File: src/rtl/i2c_target_pkg.sv
// Shared types and constants for the I2C target byte receiver.
package i2c_target_pkg;

  typedef enum logic [1:0] {
    IDLE     = 2'd0,
    RECEIVE  = 2'd1,
    ACK_WAIT = 2'd2,
    ACK_HOLD = 2'd3
  } i2c_state_e;

  localparam int I2C_BYTE_BITS = 8;

  // Bus levels seen on SDA during the 9th clock.
  localparam logic I2C_ACK_LEVEL  = 1'b0;
  localparam logic I2C_NACK_LEVEL = 1'b1;

endpackage

File: src/rtl/i2c_line_conditioner.sv
// Synchronizer, optional stability filter (I2C_RX_GLITCH_FILTER_EN) and edge strobes
// for one raw I2C bus line.
module i2c_line_conditioner #(
  parameter int SYNC_STAGES = 2,
  parameter int FILTER_LEN  = 3
) (
  input  logic clk,
  input  logic rst_n,
  input  logic line_in,
  output logic level,
  output logic rise,
  output logic fall
);

  if (SYNC_STAGES < 2 || SYNC_STAGES > 4) begin : g_bad_sync_stages
    $error("SYNC_STAGES must be in 2..4");
  end
  if (FILTER_LEN < 2 || FILTER_LEN > 8) begin : g_bad_filter_len
    $error("FILTER_LEN must be in 2..8");
  end

  // Reset to 1 so an idle bus does not produce a phantom edge out of reset.
  logic [SYNC_STAGES-1:0] sync_q;
  logic                   synced;
  logic                   prev_q;

  always_ff @(posedge clk or negedge rst_n) begin
    if (!rst_n) sync_q <= '1;
    else        sync_q <= {sync_q[SYNC_STAGES-2:0], line_in};
  end

  assign synced = sync_q[SYNC_STAGES-1];

`ifdef I2C_RX_GLITCH_FILTER_EN
  logic       filt_q;
  logic [3:0] cnt_q;

  // Counts consecutive samples that disagree with the filtered level.
  always_ff @(posedge clk or negedge rst_n) begin
    if (!rst_n) begin
      filt_q <= 1'b1;
      cnt_q  <= '0;
    end else if (synced == filt_q) begin
      cnt_q <= '0;
    end else if (cnt_q == 4'(FILTER_LEN - 1)) begin
      filt_q <= synced;
      cnt_q  <= '0;
    end else begin
      cnt_q <= cnt_q + 4'd1;
    end
  end

  assign level = filt_q;
`else
  assign level = synced;
`endif

  always_ff @(posedge clk or negedge rst_n) begin
    if (!rst_n) prev_q <= 1'b1;
    else        prev_q <= level;
  end

  assign rise = level & ~prev_q;
  assign fall = ~level & prev_q;

endmodule

File: src/rtl/i2c_target_rx_byte.sv
// I2C target byte receiver: START/STOP detection, MSB-first shift-in, ACK/NACK drive.
// Optional glitch filter on both lines via I2C_RX_GLITCH_FILTER_EN.
module i2c_target_rx_byte
  import i2c_target_pkg::*;
#(
  parameter int SYNC_STAGES = 2,
  parameter int FILTER_LEN  = 3
) (
  input  logic       clk,
  input  logic       rst_n,
  input  logic       scl_in,
  input  logic       sda_in,
  output logic       sda_pull_low,
  input  logic       ack_en,
  output logic [7:0] rx_byte,
  output logic       rx_valid,
  output logic       start_det,
  output logic       stop_det,
  output logic       busy,
  output i2c_state_e state
);

  // Handshake: rx_valid is a one-cycle strobe with no back-pressure; the consumer
  // must take rx_byte (held until the next byte) and present ack_en in that cycle.

  logic scl_lvl, scl_rise, scl_fall;
  logic sda_lvl, sda_rise, sda_fall;

  i2c_line_conditioner #(.SYNC_STAGES(SYNC_STAGES), .FILTER_LEN(FILTER_LEN)) u_scl (
    .clk(clk), .rst_n(rst_n), .line_in(scl_in),
    .level(scl_lvl), .rise(scl_rise), .fall(scl_fall)
  );

  i2c_line_conditioner #(.SYNC_STAGES(SYNC_STAGES), .FILTER_LEN(FILTER_LEN)) u_sda (
    .clk(clk), .rst_n(rst_n), .line_in(sda_in),
    .level(sda_lvl), .rise(sda_rise), .fall(sda_fall)
  );

  i2c_state_e state_q;
  logic [2:0] bit_cnt;
  logic [7:0] shift_q;
  logic [7:0] shift_next;
  logic       ack_q;
  logic       ack_now;

  assign shift_next = {shift_q[6:0], sda_lvl};
  assign state      = state_q;
  // ack_en is owned by the consumer during the rx_valid cycle.
  assign ack_now    = rx_valid ? ack_en : ack_q;

  always_ff @(posedge clk or negedge rst_n) begin
    if (!rst_n) begin
      state_q      <= IDLE;
      bit_cnt      <= '0;
      shift_q      <= '0;
      ack_q        <= 1'b0;
      sda_pull_low <= 1'b0;
      rx_byte      <= 8'h00;
      rx_valid     <= 1'b0;
      start_det    <= 1'b0;
      stop_det     <= 1'b0;
      busy         <= 1'b0;
    end else begin
      rx_valid  <= 1'b0;
      start_det <= 1'b0;
      stop_det  <= 1'b0;
      if (sda_fall && scl_lvl) begin
        state_q      <= RECEIVE;
        sda_pull_low <= 1'b0;
        bit_cnt      <= '0;
        shift_q      <= '0;
        start_det    <= 1'b1;
        busy         <= 1'b1;
      end else if (sda_rise && scl_lvl) begin
        state_q      <= IDLE;
        sda_pull_low <= 1'b0;
        bit_cnt      <= '0;
        shift_q      <= '0;
        stop_det     <= 1'b1;
        busy         <= 1'b0;
      end else begin
        case (state_q)
          IDLE: ;
          RECEIVE: begin
            if (scl_rise) begin
              shift_q <= shift_next;
              if (bit_cnt == 3'(I2C_BYTE_BITS - 1)) begin
                rx_byte  <= shift_next;
                rx_valid <= 1'b1;
                ack_q    <= ack_en;
                state_q  <= ACK_WAIT;
              end else begin
                bit_cnt <= bit_cnt + 3'd1;
              end
            end
          end
          ACK_WAIT: begin
            if (rx_valid) ack_q <= ack_en;
            if (scl_fall) begin
              sda_pull_low <= ((ack_now ? I2C_ACK_LEVEL : I2C_NACK_LEVEL) == 1'b0);
              state_q      <= ACK_HOLD;
            end
          end
          ACK_HOLD: begin
            if (scl_fall) begin
              sda_pull_low <= 1'b0;
              bit_cnt      <= '0;
              shift_q      <= '0;
              state_q      <= RECEIVE;
            end
          end
          default: state_q <= IDLE;
        endcase
      end
    end
  end

endmodule

File: config.mk
export PLATFORM = asap7
export DESIGN_NAME = i2c_target_rx_byte
export DESIGN_NICKNAME = d
export VERILOG_FILES = /design/src/rtl/i2c_target_pkg.sv /design/src/rtl/i2c_line_conditioner.sv /design/src/rtl/i2c_target_rx_byte.sv
export SDC_FILE = /design/constraint.sdc
export NUM_CORES = 1
export LEC_CHECK = 0
export BUFFER_PORTS_ARGS = -buffer_cell BUFx2_ASAP7_75t_R
export CAP_MARGIN = 20
export CORE_UTILIZATION = 45
export CORNER = TC
export CTS_CLUSTER_SIZE = 28
export DETAILED_ROUTE_END_ITERATION = 12
export GPL_TIMING_DRIVEN = 0
export PLACE_DENSITY = 0.63
export SYNTH_ARGS = -nofsm -noshare
export SYNTH_HDL_FRONTEND = slang
export SYNTH_HIERARCHICAL = 1
export SYNTH_MINIMUM_KEEP_SIZE = 0
export SYNTH_SLANG_ARGS = --single-unit
File: constraint.sdc
# times in ps, capacitances in fF
create_clock -name clk -period 590 [get_ports clk]
set_clock_uncertainty 5 [all_clocks]
set_input_delay 88.5 -clock clk [delete_from_list [all_inputs] [get_ports clk]]
set_output_delay 88.5 -clock clk [all_outputs]
set_load 0.5 [all_outputs]
# --- Word level (Yosys, flattened, before mapping) ---
# Cells that the tools add are included.
op_classes:
  mux: 37
  add_sub_neg: 1
  n_bitwise: 10
  n_eq_ne: 11
  reduce_logical: 13
ops:
  columns: ["op", "n"]
  rows:
  - ["7-bit two-way mux", 4]
  - ["4-bit != test (second input constant)", 5]
  - ["1-bit two-way mux", 17]
  - ["3-bit two-way mux", 5]
  - ["5-bit AND reduction", 3]
  - ["7-bit case mux with 2 select lines", 1]
  - ["2-bit two-way mux", 6]
  - ["4-bit nonzero test", 2]
  - ["1-bit NOT", 6]
  - ["2-bit case mux with 3 select lines", 1]
  - ["3-bit case mux with 2 select lines", 1]
  - ["3-bit AND reduction", 2]
  - ["5-bit nonzero test", 1]
  - ["1-bit AND", 4]
  - ["2-bit equality test (second input constant)", 2]
  - ["2-bit != test (second input constant)", 2]
  - ["1-bit case mux with 2 select lines", 2]
  - ["4-bit AND reduction", 1]
  - ["2-bit nonzero test", 2]
  - ["3-bit by 1-bit adder with 3-bit output (second input constant)", 1]
  - ["3-bit equality test (second input constant)", 1]
  - ["2-bit by 1-bit equality test with 1-bit output (second input constant)", 1]
  - ["1-bit logical AND", 2]
totals:
  ff_bits: 32
  wordCells: 86
  inputBits: 5

# --- Depth between registers and ports, before layout ---
# Gate-level depths: netlist (run 1).
depth:
  depth_word: 6
  depth_mapped: 8
  mapped_depth_nobuf: 6

# --- Cells and area by module ---
# The synthesis (run 1) kept the hierarchy.
modules_own_cells:
  columns: ["mod", "cells_per_inst", "instances", "area_per_inst_um2"]
  rows:
  - ["i2c_target_rx_byte", 132, 1, 19.202]
  - ["i2c_line_conditioner", 8, 2, 1.545]

# --- Worst setup path before layout (run 1) ---
# No wires, ideal clock.
synth_path:
  path_type: "register -> register"
  from: "register u_sda.sync_q[1]"
  to: "register rx_byte[1]"
  t_arrival_ps: 249.2
  stages_incl_launch_ff: 9
  path_slack_ps: 311.0
  setup_ps: 24.8
  cell_sequence: "DFFASRHQNx1 > INVx4 > NOR2x1 > OA21x2 > BUFx2 > OR4x1 > BUFx6f > AND2x2 > AOI21x1"
synth_between:
  elab_chain_len: 5
synth_rtl:
  columns: ["element", "line_no", "text"]
  rows:
  - ["start, declared", "i2c_line_conditioner.sv:23", "logic [SYNC_STAGES-1:0] sync_q;"]
  - ["start signal, assigned", "i2c_line_conditioner.sv:29", "else sync_q <= {sync_q[SYNC_STAGES-2:0], line_in};"]
  - ["1-bit NOT", "i2c_line_conditioner.sv:64", "assign fall = ~level & prev_q;"]
  - ["1-bit AND", "i2c_line_conditioner.sv:64", null]
  - ["net sda_fall", "i2c_target_rx_byte.sv:27", "logic sda_lvl, sda_rise, sda_fall;"]
  - ["1-bit logical AND", "i2c_target_rx_byte.sv:67", "if (sda_fall && scl_lvl) begin"]
  - ["1-bit NOT (no line)", null, null]
  - ["5-bit AND reduction (no line)", null, null]
  - ["end signal, assigned", "i2c_target_rx_byte.sv:88", "rx_byte <= shift_next;"]
  - ["end, declared", "i2c_target_rx_byte.sv:15", "output logic [7:0] rx_byte,"]
# The timed path passes the listed nets, and every way through them passes these cells.
# A chain may end at the register's enable or synchronous reset.

# --- Worst setup path in the final report (run 1) ---
layout_path:
  from: "register state_q[1] (netlist: state[1])"
  to: "output state[1]"
layout_rtl:
  columns: ["element", "line_no", "text"]
  rows:
  - ["start, declared", "i2c_target_rx_byte.sv:39", "i2c_state_e state_q;"]
  - ["start signal, assigned", "i2c_target_rx_byte.sv:53", "state_q <= IDLE;"]
  - ["start signal, assigned", "i2c_target_rx_byte.sv:68", "state_q <= RECEIVE;"]
  - ["start signal, assigned", "i2c_target_rx_byte.sv:75", "state_q <= IDLE;"]
  - ["end, declared", "i2c_target_rx_byte.sv:20", "output i2c_state_e state"]
# No word-level cell between the ends.

==> results of run 1 <==
## per-stage QoR
stage	std cells	total power, W	hold slack (ps)
after floorplan	177	0.000130	41.6
after global placement	246	0.000147	42.4
after detailed placement	246	0.000148	43.0
after CTS	253	0.000185	29.6
after global routing	253	0.000191	25.8
final	253	0.000184	31.8
## power by group
part | internal, W | leakage, nW | switching, W
Combinational | 0.0000352 | 11.8 | 0.0000316
Sequential | 0.0000690 | 5.14 | 0.0000101
Clock | 0.0000174 | 0.716 | 0.0000204
## kinds of logic (layout without fill, tap and decap cells)
| group | Yosys count | in the layout | share of synthesized area [%] |
|---|---|---|---|
| AOI/OAI and AO/OA | 36 | 36 | 17.6 |
| DFF | 32 | 32 | 54.4 |
| and+or+nand+nor | 43 | 43 | 19.0 |
| buffers and inverters | 34 | 60 | 8.44 |
| other | 3 | 32 | 0.589 |
## final timing paths
check / slack [ps] / to / cells past startpoint
worst min register to register: 41 / u_scl/sync_q[1] / 1
worst min-delay path: 32 / u_scl/sync_q[0] / 1
worst max-delay path: 277 / state[1] / 4
min in group asynchronous: 54 / bit_cnt[0] / 1
max in group asynchronous: 453 / u_scl/prev_q / 1
worst max register to register: 294 / rx_byte[0] / 8
## registers in the layout (all words and copies together) (netlist names)
register,flops
rx_byte,8
shift_q,7
bit_cnt,3
state,2
u_scl/sync_q,2
u_sda/sync_q,2
ack_q,1
busy,1
rx_valid,1
sda_pull_low,1
start_det,1
stop_det,1
u_scl/prev_q,1
u_sda/prev_q,1
## area by class of cell
type	instances	area, sq um	share of cell area (%)
Buffer	6	0.525	1.94
Timing Repair Buffer	19	1.39	5.12
Multi-Input combinational cell	79	8.15	30.1
Sequential cell	32	12.1	44.9
Tap cell	50	1.46	5.39
Inverter	28	1.36	5.01
Tie cell	32	1.40	5.18
Clock buffer	7	0.642	2.37
## worst max-delay path, stage by stage, from the launching register on
cell and delay, ps:
DFFASRHQNx1_ASAP7_75t_R 59, BUFx2_ASAP7_75t_R 33, INVx1_ASAP7_75t_R 22, BUFx3_ASAP7_75t_R 31, BUFx2_ASAP7_75t_R 22
## cells in the final DEF, fill, tap and decap left out
cell,synthesis,layout
OA211x2_ASAP7_75t_R,3,3
OR4x1_ASAP7_75t_R,2,2
INVx1_ASAP7_75t_R,25,25
AOI21x1_ASAP7_75t_R,9,9
OR3x1_ASAP7_75t_R,2,2
AO21x1_ASAP7_75t_R,8,8
NOR2x1_ASAP7_75t_R,4,4
AND4x1_ASAP7_75t_R,3,3
OR5x1_ASAP7_75t_R,6,6
AND5x1_ASAP7_75t_R,1,1
AND3x1_ASAP7_75t_R,2,2
AO32x1_ASAP7_75t_R,1,1
BUFx2_ASAP7_75t_R,4,29
OA21x2_ASAP7_75t_R,4,4
AOI22x1_ASAP7_75t_R,1,1
TIEHIx1_ASAP7_75t_R,3,32
INVx4_ASAP7_75t_R,3,3
DFFASRHQNx1_ASAP7_75t_R,32,32
NAND3x1_ASAP7_75t_R,1,1
OAI21x1_ASAP7_75t_R,9,9
BUFx3_ASAP7_75t_R,1,1
AO21x2_ASAP7_75t_R,1,1
BUFx10_ASAP7_75t_R,0,1
NAND2x1_ASAP7_75t_R,5,5
BUFx6f_ASAP7_75t_R,1,1
AND2x4_ASAP7_75t_R,2,2
OR2x2_ASAP7_75t_R,1,1
AND2x2_ASAP7_75t_R,14,14
## per-layer routing
metal | global-route usage [%] | up-vias
M6 | 0 | 0
M3 | 11.8 | 44
M4 | 2.50 | 15
M7 | 0 | -
M5 | 1.85 | 0
M2 | 12.9 | 816
M1 | - | 561
==> impl.org, run 1 <==
** Outcome
- Result of the run :: finished clean

** Setup path
- The startpoint identified for the worst register-to-register timing path is u_sda/sync_q[1].
- Critical Path Source Type :: flip-flop
- STA classifies the critical path endpoint as an output pin.
- Worst setup path category :: flip-flop to output pin
- Max FO, Critical Path :: 10
- For the worst setup path, the data arrival time is between 200 and 250 ps.
- STA puts the critical path data required time at 497 ps.
- Critical path launch point :: state[1]

** GRT
- Overall Global Routing Usage :: 5.93%
- After global routing the overflow that remains totals 0.
- Entering global routing, the biggest net connects 33 pins.
- Vias in the first global route :: around 1300
- The first global-routing pass estimated approximately 600 um of wire.

** Die
- Rows :: 25
- From left edge to right edge, the die measures 9.04 um.
- I/O pin count :: 20
- Once the floorplan was initialized, standard cells occupied 47.4% of the core.
- Chip height :: 9.04 um
- Area of the die :: 81.7 sq um
- Core Region :: 47.0 sq um

** Power and ir drop
- VDD IR-drop max :: 1.19 mV
- Summed over all cells, the static leakage comes to 17.7 nW.
- For this design the ratio of total power to cell area is 6790 nW/um^2.

** Synth
- The cell count after synthesis came out at 148.
- The most used flip-flop cell after synthesis is DFFASRHQNx1_ASAP7_75t_R.
- The commonest cells after synthesis are 32 x DFFASRHQNx1_ASAP7_75t_R, 25 x INVx1_ASAP7_75t_R, 14 x AND2x2_ASAP7_75t_R.
- Of all flip-flops after synthesis, the portion carrying an async set or reset was 100%.
- Post-synthesis instance area :: around 22 sq um
- After synthesis, the mean cell area works out to 0.151 sq um.
- In this run the biggest area consumer among cell types represents 54.4% of the synthesized area.
- Sequential element share of the synthesized area :: 54.4%
- Yosys attributes the largest share of cell area to DFFASRHQNx1_ASAP7_75t_R 54%, AND2x2_ASAP7_75t_R 5.5%, INVx1_ASAP7_75t_R 4.9%, AOI21x1_ASAP7_75t_R 4.7%, OAI21x1_ASAP7_75t_R 4.7%.
- Summed over all instances, the cell type with the most area after synthesis is DFFASRHQNx1_ASAP7_75t_R.
- DFFASRHQNx1_ASAP7_75t_R is the most common cell in the netlist.
- Count of yosys warnings during synthesis :: 34
- Counting distinct cell types in the post-synthesis netlist gives 27.
- Yosys reg bits :: 32

** Finish
- After filler insertion, the fill cell instance count of the layout stands at 267.
- Final #Nets :: approximately 210
- Antenna diode count :: 0
- From synthesis to final layout, the design area changed by 21.3%.
- Total non-filler cell area in the finished layout :: 27.0 sq um
- Utilization of the core after routing :: 57.5%
- Cells with a size suffix above 1 make up between 20% and 30% of the layout.

** Clock tree
- The clock reaches the later pin of the worst-skew pair after 50 ps.
- Inserted Clock Buffers :: 5
- The root buffer cell chosen for the clock tree is BUFx2_ASAP7_75t_R.
- The clock drives 32 sinks.
- TritonCTS built the clock tree.
- In this run the deepest clock path goes through 2 buffers.
- Buffers inserted to repair hold after CTS numbered 0.
- The clock tree synthesis step divided the H-tree into 2 levels.
- After clock tree synthesis, the clock-pin slew on the worst setup and hold paths is 31 ps.
- The number of setup buffers added after CTS is 0.
- Number of gates given a new drive strength after cts :: 0

** Placement
- Count of port buffers added during placement :: 19
- Detailed placement ended at an HPWL of around 260 um.
- Worst slack at placement :: 295 ps
- Routability-driven placement finished with a final weighted congestion of 0.509.
- The placed instances occupy a cell area of around 26 sq um.

** Routing
- The pre-antenna-repair detailed-routing pass consisted of 2 iterations.
- Dividing the detail-routed via count by the number of cells gives 5.68.
- After detailed routing, the wire length on M2 is 139 um.
- Number of vias in the routed layout :: 1436
- In this run, the number of DRC markers left after iteration 0 of detailed routing was 27.
- Wirelength per Cell :: between 1 and 1.5 um
- Detailed routing placed a total of 27 um of wire on M4.
- Remaining design rule violation count :: 0
- The detail route stage leaves a number of antenna-violating nets equal to 0.
- After detailed routing, the M3 layer carries about 180 um of wire.
- Routed signal wires occupy layers up through M5.
- Drt total wl :: 358 um

** Timing
- Setup violations remaining at the end of the flow were counted as 0.
- The worst path needs 313 ps of the cycle, external delays included.
- Period utilization :: 53.0%
- Count of endpoints failing hold in the final timing report :: 0
- Number of slew-limit violations in the final report :: 0
- Setup repair after global routing left no endpoint under its margin.
- Setup total negative slack on the finished layout was measured at 0 ps.
- Once routing completed, OpenROAD measured the worst setup slack at ~280 ps.
- The worst pin sits at a relative slew slack of about 54%.
- For this run, the top clock speed supported by timing is 3200 MHz.
- Slew at the pin with the worst max-slew slack :: 147 ps

** Min path
- The path class of the tightest hold or removal check is primary input to flip-flop.
- The worst hold path begins at scl_in.

** Job
- Max-cap violations in this run came to 0.
Note: power is estimated with default switching activity, not from simulation.
==> inputs of run 2 (changes only) <==
--- a/config.mk
+++ b/config.mk
@@ -12,7 +12,7 @@
 export CTS_CLUSTER_SIZE = 28
 export DETAILED_ROUTE_END_ITERATION = 12
 export GPL_TIMING_DRIVEN = 0
-export PLACE_DENSITY = 0.63
+export PLACE_DENSITY = 0.65
 export SYNTH_ARGS = -nofsm -noshare
 export SYNTH_HDL_FRONTEND = slang
 export SYNTH_HIERARCHICAL = 1
==> constraint.sdc (replaced) <==
# times in ps, capacitances in fF
create_clock -name clk -period 270 [get_ports clk]
set_clock_uncertainty 5 [all_clocks]
set_input_delay 40.5 -clock clk [delete_from_list [all_inputs] [get_ports clk]]
set_output_delay 40.5 -clock clk [all_outputs]
set_load 0.5 [all_outputs]
==> impl.org, run 2 (synthesis results as in run 1) <==
** Finish
- Fill cells in the final layout number 271.
- Largest registers :: rx_byte (8), shift_q (7), bit_cnt (3)
- Antenna diode count :: 0
- Area growth, synth to finish :: 28.9%
- After the last flow step, the layout net total stands at between 200 and 250.
- The top cell types in the final layout, fill and taps aside, are 32 x DFFASRHQNx1_ASAP7_75t_R, 32 x TIEHIx1_ASAP7_75t_R, 31 x BUFx2_ASAP7_75t_R.
- Register name with the most flops :: rx_byte
- Post-Layout Cell Count :: 269
- The register with the most flip-flops in the layout has 8 of them.
- Share of post-route cells with drive strength above 1 :: 36.1%

** Timing
- Setup violations remaining at the end of the flow were counted as 0.
- Setup repair after global routing missed its margin :: false
- Min Clock Period, post-route :: 262 ps
- The final hold violation count was 0.
- In this run the tightest slew margin relative to its limit is 53.4%.
- Slew at the pin with the worst max-slew slack :: 149 ps
- Fin worst setup slack :: about 8.1 ps
- In the finished design, the share of the clock period the worst path needs comes to between 90% and 100%.
- Number of slew-limit violations in the final report :: 0
- Max Clock Freq :: 3820 MHz

** Setup path
- Critical Path AT :: 291 ps
- The most numerous cell type found on the critical path is OR4x1_ASAP7_75t_R.
- The worst setup path is launched from a flip-flop.
- The worst register-to-register path has a setup slack of 8 ps.
- The worst setup path is captured at a flip-flop.
- The cell family contributing the most delay on the critical path is simple AND/OR/NAND/NOR gates.
- The largest single stage delay on the critical path is 67 ps.
- Count of cell instances traversed by the critical path :: 5
- Walking the worst path, the cells encountered are OR4x1 -> OR4x1 -> BUFx6f -> INVx6 -> AO21x2.
- By startpoint and endpoint, the worst setup path is classified as flip-flop to flip-flop.
- End of the worst register-to-register path :: rx_byte[0]
- Cell depth of the worst flop-to-flop path :: 5
- Critical path destination :: rx_byte[0]
- The largest individual stage delay along the critical path comes from the cell DFFASRHQNx1_ASAP7_75t_R.
- The startpoint identified for the worst register-to-register timing path is bit_cnt[0].
- Together, buffers and inverters on the worst path number 2.
- Critical path launch point :: bit_cnt[0]
- Critical Path RT :: 299 ps
- Of all nets on the critical path, the largest fanout is 9.

** Routing
- Before antenna repair, the detailed router went through 2 iterations.
- Number of nets still failing antenna checks after routing :: 0
- The final route contains 1551 vias.
- Remaining design rule violation count :: 0
- In this run, the number of DRC markers left after iteration 0 of detailed routing was 40.
- After detailed routing, the average wire length per cell comes to around 1.4 um.
- Drt total wl :: between 300 and 400 um
- Detail-routed via count per cell :: 5.77

** Die
- The total area inside the core boundary comes to 47.0 sq um.
- Initial Util :: approximately 47%
- The die is about 9.0 um tall.
- In this run the core area contains 25 standard-cell rows.
- Die X-Extent :: 9.04 um
- I/O pin count :: 20
- Area of the die :: 81.7 sq um

** Power and ir drop
- IR analysis of the VDD net gives a maximum drop of around 2.4 mV.
- Cell area power density :: 15400 nW/um^2
- The completed layout was analyzed and its total power is around 0.00044 W.
- Summed over all cells, the static leakage comes to 20.1 nW.

** Outcome
- The flow ran to the end, and the final reports show no timing, DRC or antenna violations.

** Clock tree
- The clock tree synthesis step divided the H-tree into 2 levels.
- The root buffer cell chosen for the clock tree is BUFx2_ASAP7_75t_R.
- CTS tree :: done
- The clock passes through at most 2 buffers.
- TritonCTS created 5 clock buffers.
- Clock insertion delay at the later pin of the skew report :: 51 ps
- Clock tree synthesis found a total of 32 sinks.
- After clock tree synthesis, the clock-pin slew on the worst setup and hold paths is 32 ps.

** Placement
- In this run the tool buffered the top-level ports with 19 buffer cells.
- Worst slack at placement :: -14.7 ps
- Placed instance count :: between 200 and 250
- The congestion estimate from routability-driven global placement came to 0.524.
- Once detailed placement completed, the half-perimeter wirelength came to 266 um.

** GRT
- Vias in the first global route :: approximately 1500
- Maximum number of pins on one net before global-route repair :: 33
- The first global-routing pass estimated 666 um of wire.
- Global routing used around 6.5% of the available tracks across all layers.
- Aggregate global routing overflow :: 0

** Min path
- Worst Hold Class :: primary input to async pin

** Job
- Max-capacitance violation count :: 0
[run 2: how the worst min path moves through the flow]
stage | startpoint | to
after floorplan | rst_n | u_scl/prev_q
after global placement | sda_in | u_sda/sync_q[0]
after detailed placement | scl_in | u_scl/sync_q[0]
after CTS | rst_n | bit_cnt[1]
after global routing | rst_n | bit_cnt[1]
final | rst_n | bit_cnt[1]
[run 2: per-layer routing]
metal / routed length [um] / GRT usage, % / up-vias
M1: - / - / 592
M5: 9 / 2.02 / 0
M2: 136 / 13.9 / 857
M7: 0 / 0 / -
M6: 0 / 0 / 0
M4: 34 / 2.24 / 14
M3: 199 / 13.6 / 88
[run 2: report_power, final]
| part | internal, W | switching (W) |
|---|---|---|
| combinational | 0.0000881 | 0.0000789 |
| sequential | 0.000151 | 0.0000171 |
| clock | 0.0000620 | 0.0000472 |
[run 2: cell type report]
class / instances / area [sq um] / share of cell area [%]
Tie cell: 32 / 1.40 / 4.87
Tap cell: 50 / 1.46 / 5.07
Inverter: 28 / 1.41 / 4.92
Clock buffer: 8 / 0.948 / 3.30
Timing Repair Buffer: 35 / 2.73 / 9.49
Buffer: 5 / 0.452 / 1.57
Sequential cell: 32 / 12.1 / 42.2
Multi-Input combinational cell: 79 / 8.21 / 28.6
[run 2: stage by stage]
stage | hold slack [ps] | TNS, ps | utilization [%] | cell area (sq um)
2_1_floorplan | 8.83 | 0 | - | 23.6
3_3_place_gp | 41.1 | -74.7 | 56.3 | 26.5
3_5_place_dp | 41.0 | -92.2 | 56.3 | 26.5
4_1_cts | 5.65 | 0 | 60.9 | 28.6
5_1_grt | 4.28 | 0 | 61.1 | 28.7
6_report | 4.10 | 0 | 61.1 | 28.7
[run 2: what timing repair did]
item	CTS	global route
gates cloned	1	0
gates resized for setup	3	2
pin swaps	3	1
hold buffers	4	0
hold endpoints to repair	2	0
endpoints found under the setup margin	8	9
setup buffers	10	1
==> inputs of run 3 (changes only) <==
--- a/config.mk
+++ b/config.mk
@@ -15,6 +15,4 @@
 export PLACE_DENSITY = 0.65
 export SYNTH_ARGS = -nofsm -noshare
 export SYNTH_HDL_FRONTEND = slang
-export SYNTH_HIERARCHICAL = 1
-export SYNTH_MINIMUM_KEEP_SIZE = 0
 export SYNTH_SLANG_ARGS = --single-unit
==> impl.org, run 3 <==
** Synth
- In this run, synthesis produced a sequential element count of 32.
- After synthesis, the cell types taking the most area are DFFASRHQNx1_ASAP7_75t_R 54%, INVx1_ASAP7_75t_R 4.9%, AOI21x1_ASAP7_75t_R 4.7%, AND3x1_ASAP7_75t_R 4.3%, OAI22x1_ASAP7_75t_R 3.2%.
- The largest total area in the synthesized netlist belongs to DFFASRHQNx1_ASAP7_75t_R.
- Post-synthesis instance area :: 22.5 sq um
- Cells after Synth :: between 100 and 150
- Count of yosys warnings during synthesis :: 1
- In the synthesized netlist the dominant register cell turns out to be DFFASRHQNx1_ASAP7_75t_R.
- Mean area per synthesized cell :: ~0.16 sq um
- Counting flops with an async set or reset pin after synthesis yields a share of 100%.
- The netlist uses 32 different library cells.
- Most instantiated cells after synthesis :: 32 x DFFASRHQNx1_ASAP7_75t_R, 25 x INVx1_ASAP7_75t_R, 11 x AND3x1_ASAP7_75t_R
- Of the synthesized area, sequential elements account for 53.9%.
- Summed over its instances, the top area cell type makes up about 54% of the synthesized netlist area.
- By instance count, the leading cell after synthesis is DFFASRHQNx1_ASAP7_75t_R.

** Routing
- The detailed router placed 1463 vias in this run.
- In the routed design, unresolved DRC markers number 0.
- Once detail routing completed, the nets flagged for antenna violations numbered 0.
- Wirelength per Cell :: 1.49 um
- After detailed routing, the M4 layer carries ~34 um of wire.
- Initial drt markers :: 23
- After detailed routing, the number of vias per cell comes to 5.81.
- Number of iterations in the first detailed-routing pass :: 2
- M3 Wirelength :: 198 um
- Drt total wl :: about 380 um
- In the final routing, the length of wire on M2 measures approximately 130 um.

** Clock tree
- Post-CTS Repair Setup Buffers :: 0
- In this run the clock root is driven by a BUFx2_ASAP7_75t_R.
- Clock insertion delay at the later pin of the skew report :: 50 ps
- TritonCTS built the clock tree.
- For this design, the CTS-stage hold fixing added 4 buffers.
- Number of gates given a new drive strength after cts :: 0
- Worst-path clk slew :: ~30 ps
- The H-tree generated during clock tree synthesis spans 2 levels.
- Inserted Clock Buffers :: 5
- The longest clock path from root to sink contains 2 buffers.
- Clock tree synthesis found a total of 32 sinks.

** Timing
- After layout, the minimum clock period comes to ~260 ps.
- The final critical path takes up 96.2% of the cycle.
- Setup violations remaining at the end of the flow were counted as 0.
- Based on the critical path, the design can be clocked at up to 3850 MHz.
- Adding up every negative setup slack in the final design gives 0 ps.
- The count of pins over their slew limit is 0.
- Slew at the pin with the worst max-slew slack :: 149 ps
- Setup repair after global routing missed its margin :: false
- Max transition margin :: 53.4%
- The final hold violation count is 0.

** Die
- The die covers about 82 sq um.
- Chip height :: 9.07 um
- The floorplan has 25 rows.
- In this run the standard cell core region covers 47.4 sq um.
- Initial Util :: a little under half
- I/O pin count :: 20
- Die X-Extent :: roughly 9 um

** GRT
- Vias in the first global route :: 1348
- The total overflow left after global routing is 0.
- Maximum number of pins on one net before global-route repair :: 33
- Global routing used 6.18% of the available tracks across all layers.
- The first global-routing pass estimated 620 um of wire.

** Placement
- The HPWL after detailed placement is 277 um.
- At the end of routability-driven placement, the weighted congestion stood at 0.488.
- Input and output buffers added on the ports amount to 19.
- Placed instance count :: 240

** Job
- Max-capacitance violation count :: 0

** Power and ir drop
- Summed over all cells, the static leakage comes to around 19 nW.
- The worst-case IR drop observed on VDD is 2.06 mV.
- Dividing total power by cell area gives a power density of 8500 nW/um^2.

** Finish
- Cells with a size suffix above 1 make up 28.7% of the layout.
- The number of antenna diodes in the final layout is 0.
- Most frequent cells in the layout :: 32 x DFFASRHQNx1_ASAP7_75t_R, 32 x TIEHIx1_ASAP7_75t_R, 31 x BUFx2_ASAP7_75t_R
- Post-Layout Cell Count :: between 200 and 300
- The register with the most flip-flops in the layout has 8 of them.
- The largest registers in the layout are rx_byte (8), shift_q (7), bit_cnt (3).
- Final #Nets :: 206
- Register name with the most flops :: rx_byte
- Area growth, synth to finish :: 23.1%

** Setup path
- Critical Path RT :: 298 ps
- Worst setup path category :: flip-flop to flip-flop
- Critical Path Source Type :: flip-flop
- Max FO, Critical Path :: 10
- Critical path endpoint category :: flip-flop
- Critical Path AT :: ~290 ps

** Min path
- Worst Hold Class :: primary input to async pin

** Outcome
- The run finished with clean final reports.
## run 3: cell count changes after synthesis, sizes merged, moves of 4 or more
cell and delta:
OR5 -5, OAI21 -6, AO21 -4, OAI22 +5, AND3 +9, AND2 -13
## run 3: cell type report
class | instances | area (sq um)
Fill cell | 274 | 19.7
Sequential cell | 32 | 12.1
Multi-Input combinational cell | 74 | 8.41
Timing Repair Buffer | 23 | 1.68
Tap cell | 50 | 1.46
Tie cell | 32 | 1.40
Inverter | 26 | 1.15
Buffer | 7 | 0.758
Clock buffer | 7 | 0.612
Clock inverter | 1 | 0.0875
## run 3: worst paths after layout
kind,startpoint,to,slack (ps),depth (start not counted)
worst max-delay path,u_sda.prev_q,bit_cnt[1],10,5
worst min-delay path,rst_n,rx_byte[3],7,1
worst max register to register,u_sda.prev_q,bit_cnt[1],10,5
worst min register to register,u_sda.sync_q[0],u_sda.sync_q[1],40,1
max in group asynchronous,rst_n,u_scl.sync_q[1],182,1
min in group clk,scl_in,u_scl.sync_q[0],15,3
## run 3: where the power goes
part	switching [W]	total, W	internal [W]
registers	0.00000739	0.000108	0.000100
logic	0.0000267	0.0000445	0.0000178
clock network	0.0000466	0.0000831	0.0000365
total	0.0000807	0.000235	0.000155
## run 3: kinds of logic after synthesis
logic type | Yosys count | synth area share, %
flip-flops | 32 | 53.9
AND/OR/NAND/NOR | 41 | 19.6
buffers and inverters | 33 | 8.49
XOR/XNOR | 1 | 0.713
other | 1 | 0.194
AO/OA/AOI/OAI | 32 | 17.1
## run 3: worst max-delay path: stages (launching register included)
cell and delay, ps:
DFFASRHQNx1_ASAP7_75t_R 75, XNOR2x2_ASAP7_75t_R 45, OR2x2_ASAP7_75t_R 26, BUFx3_ASAP7_75t_R 29, AND5x1_ASAP7_75t_R 44, AO21x1_ASAP7_75t_R 18
## run 3: stage by stage
| stage | total power, W | setup WS [ps] | hold WS [ps] | utilization, % | cell area [sq um] |
|---|---|---|---|---|---|
| 3_5_place_dp | 0.000154 | 16.6 | 41.0 | 56.3 | 26.7 |
| 4_1_cts | 0.000238 | 13.4 | 6.36 | 58.4 | 27.7 |
| 6_report | 0.000235 | 10.1 | 7.10 | 58.4 | 27.7 |
| 2_1_floorplan | 0.000144 | 27.9 | 8.83 | - | 23.9 |
| 3_3_place_gp | 0.000153 | 19.2 | 40.9 | 56.3 | 26.7 |
| 5_1_grt | 0.000246 | 7.21 | 4.13 | 58.4 | 27.7 |
## run 3: metal layers
metal / GRT usage, % / vias up / share of wire, %
M6: 0 / 0 / 0
M1: - / 560 / -
M2: 13.3 / 815 / 36
M7: 0 / - / 0
M5: 2.06 / 0 / 2.1
M3: 12.4 / 74 / 53
M4: 2.48 / 14 / 9.0
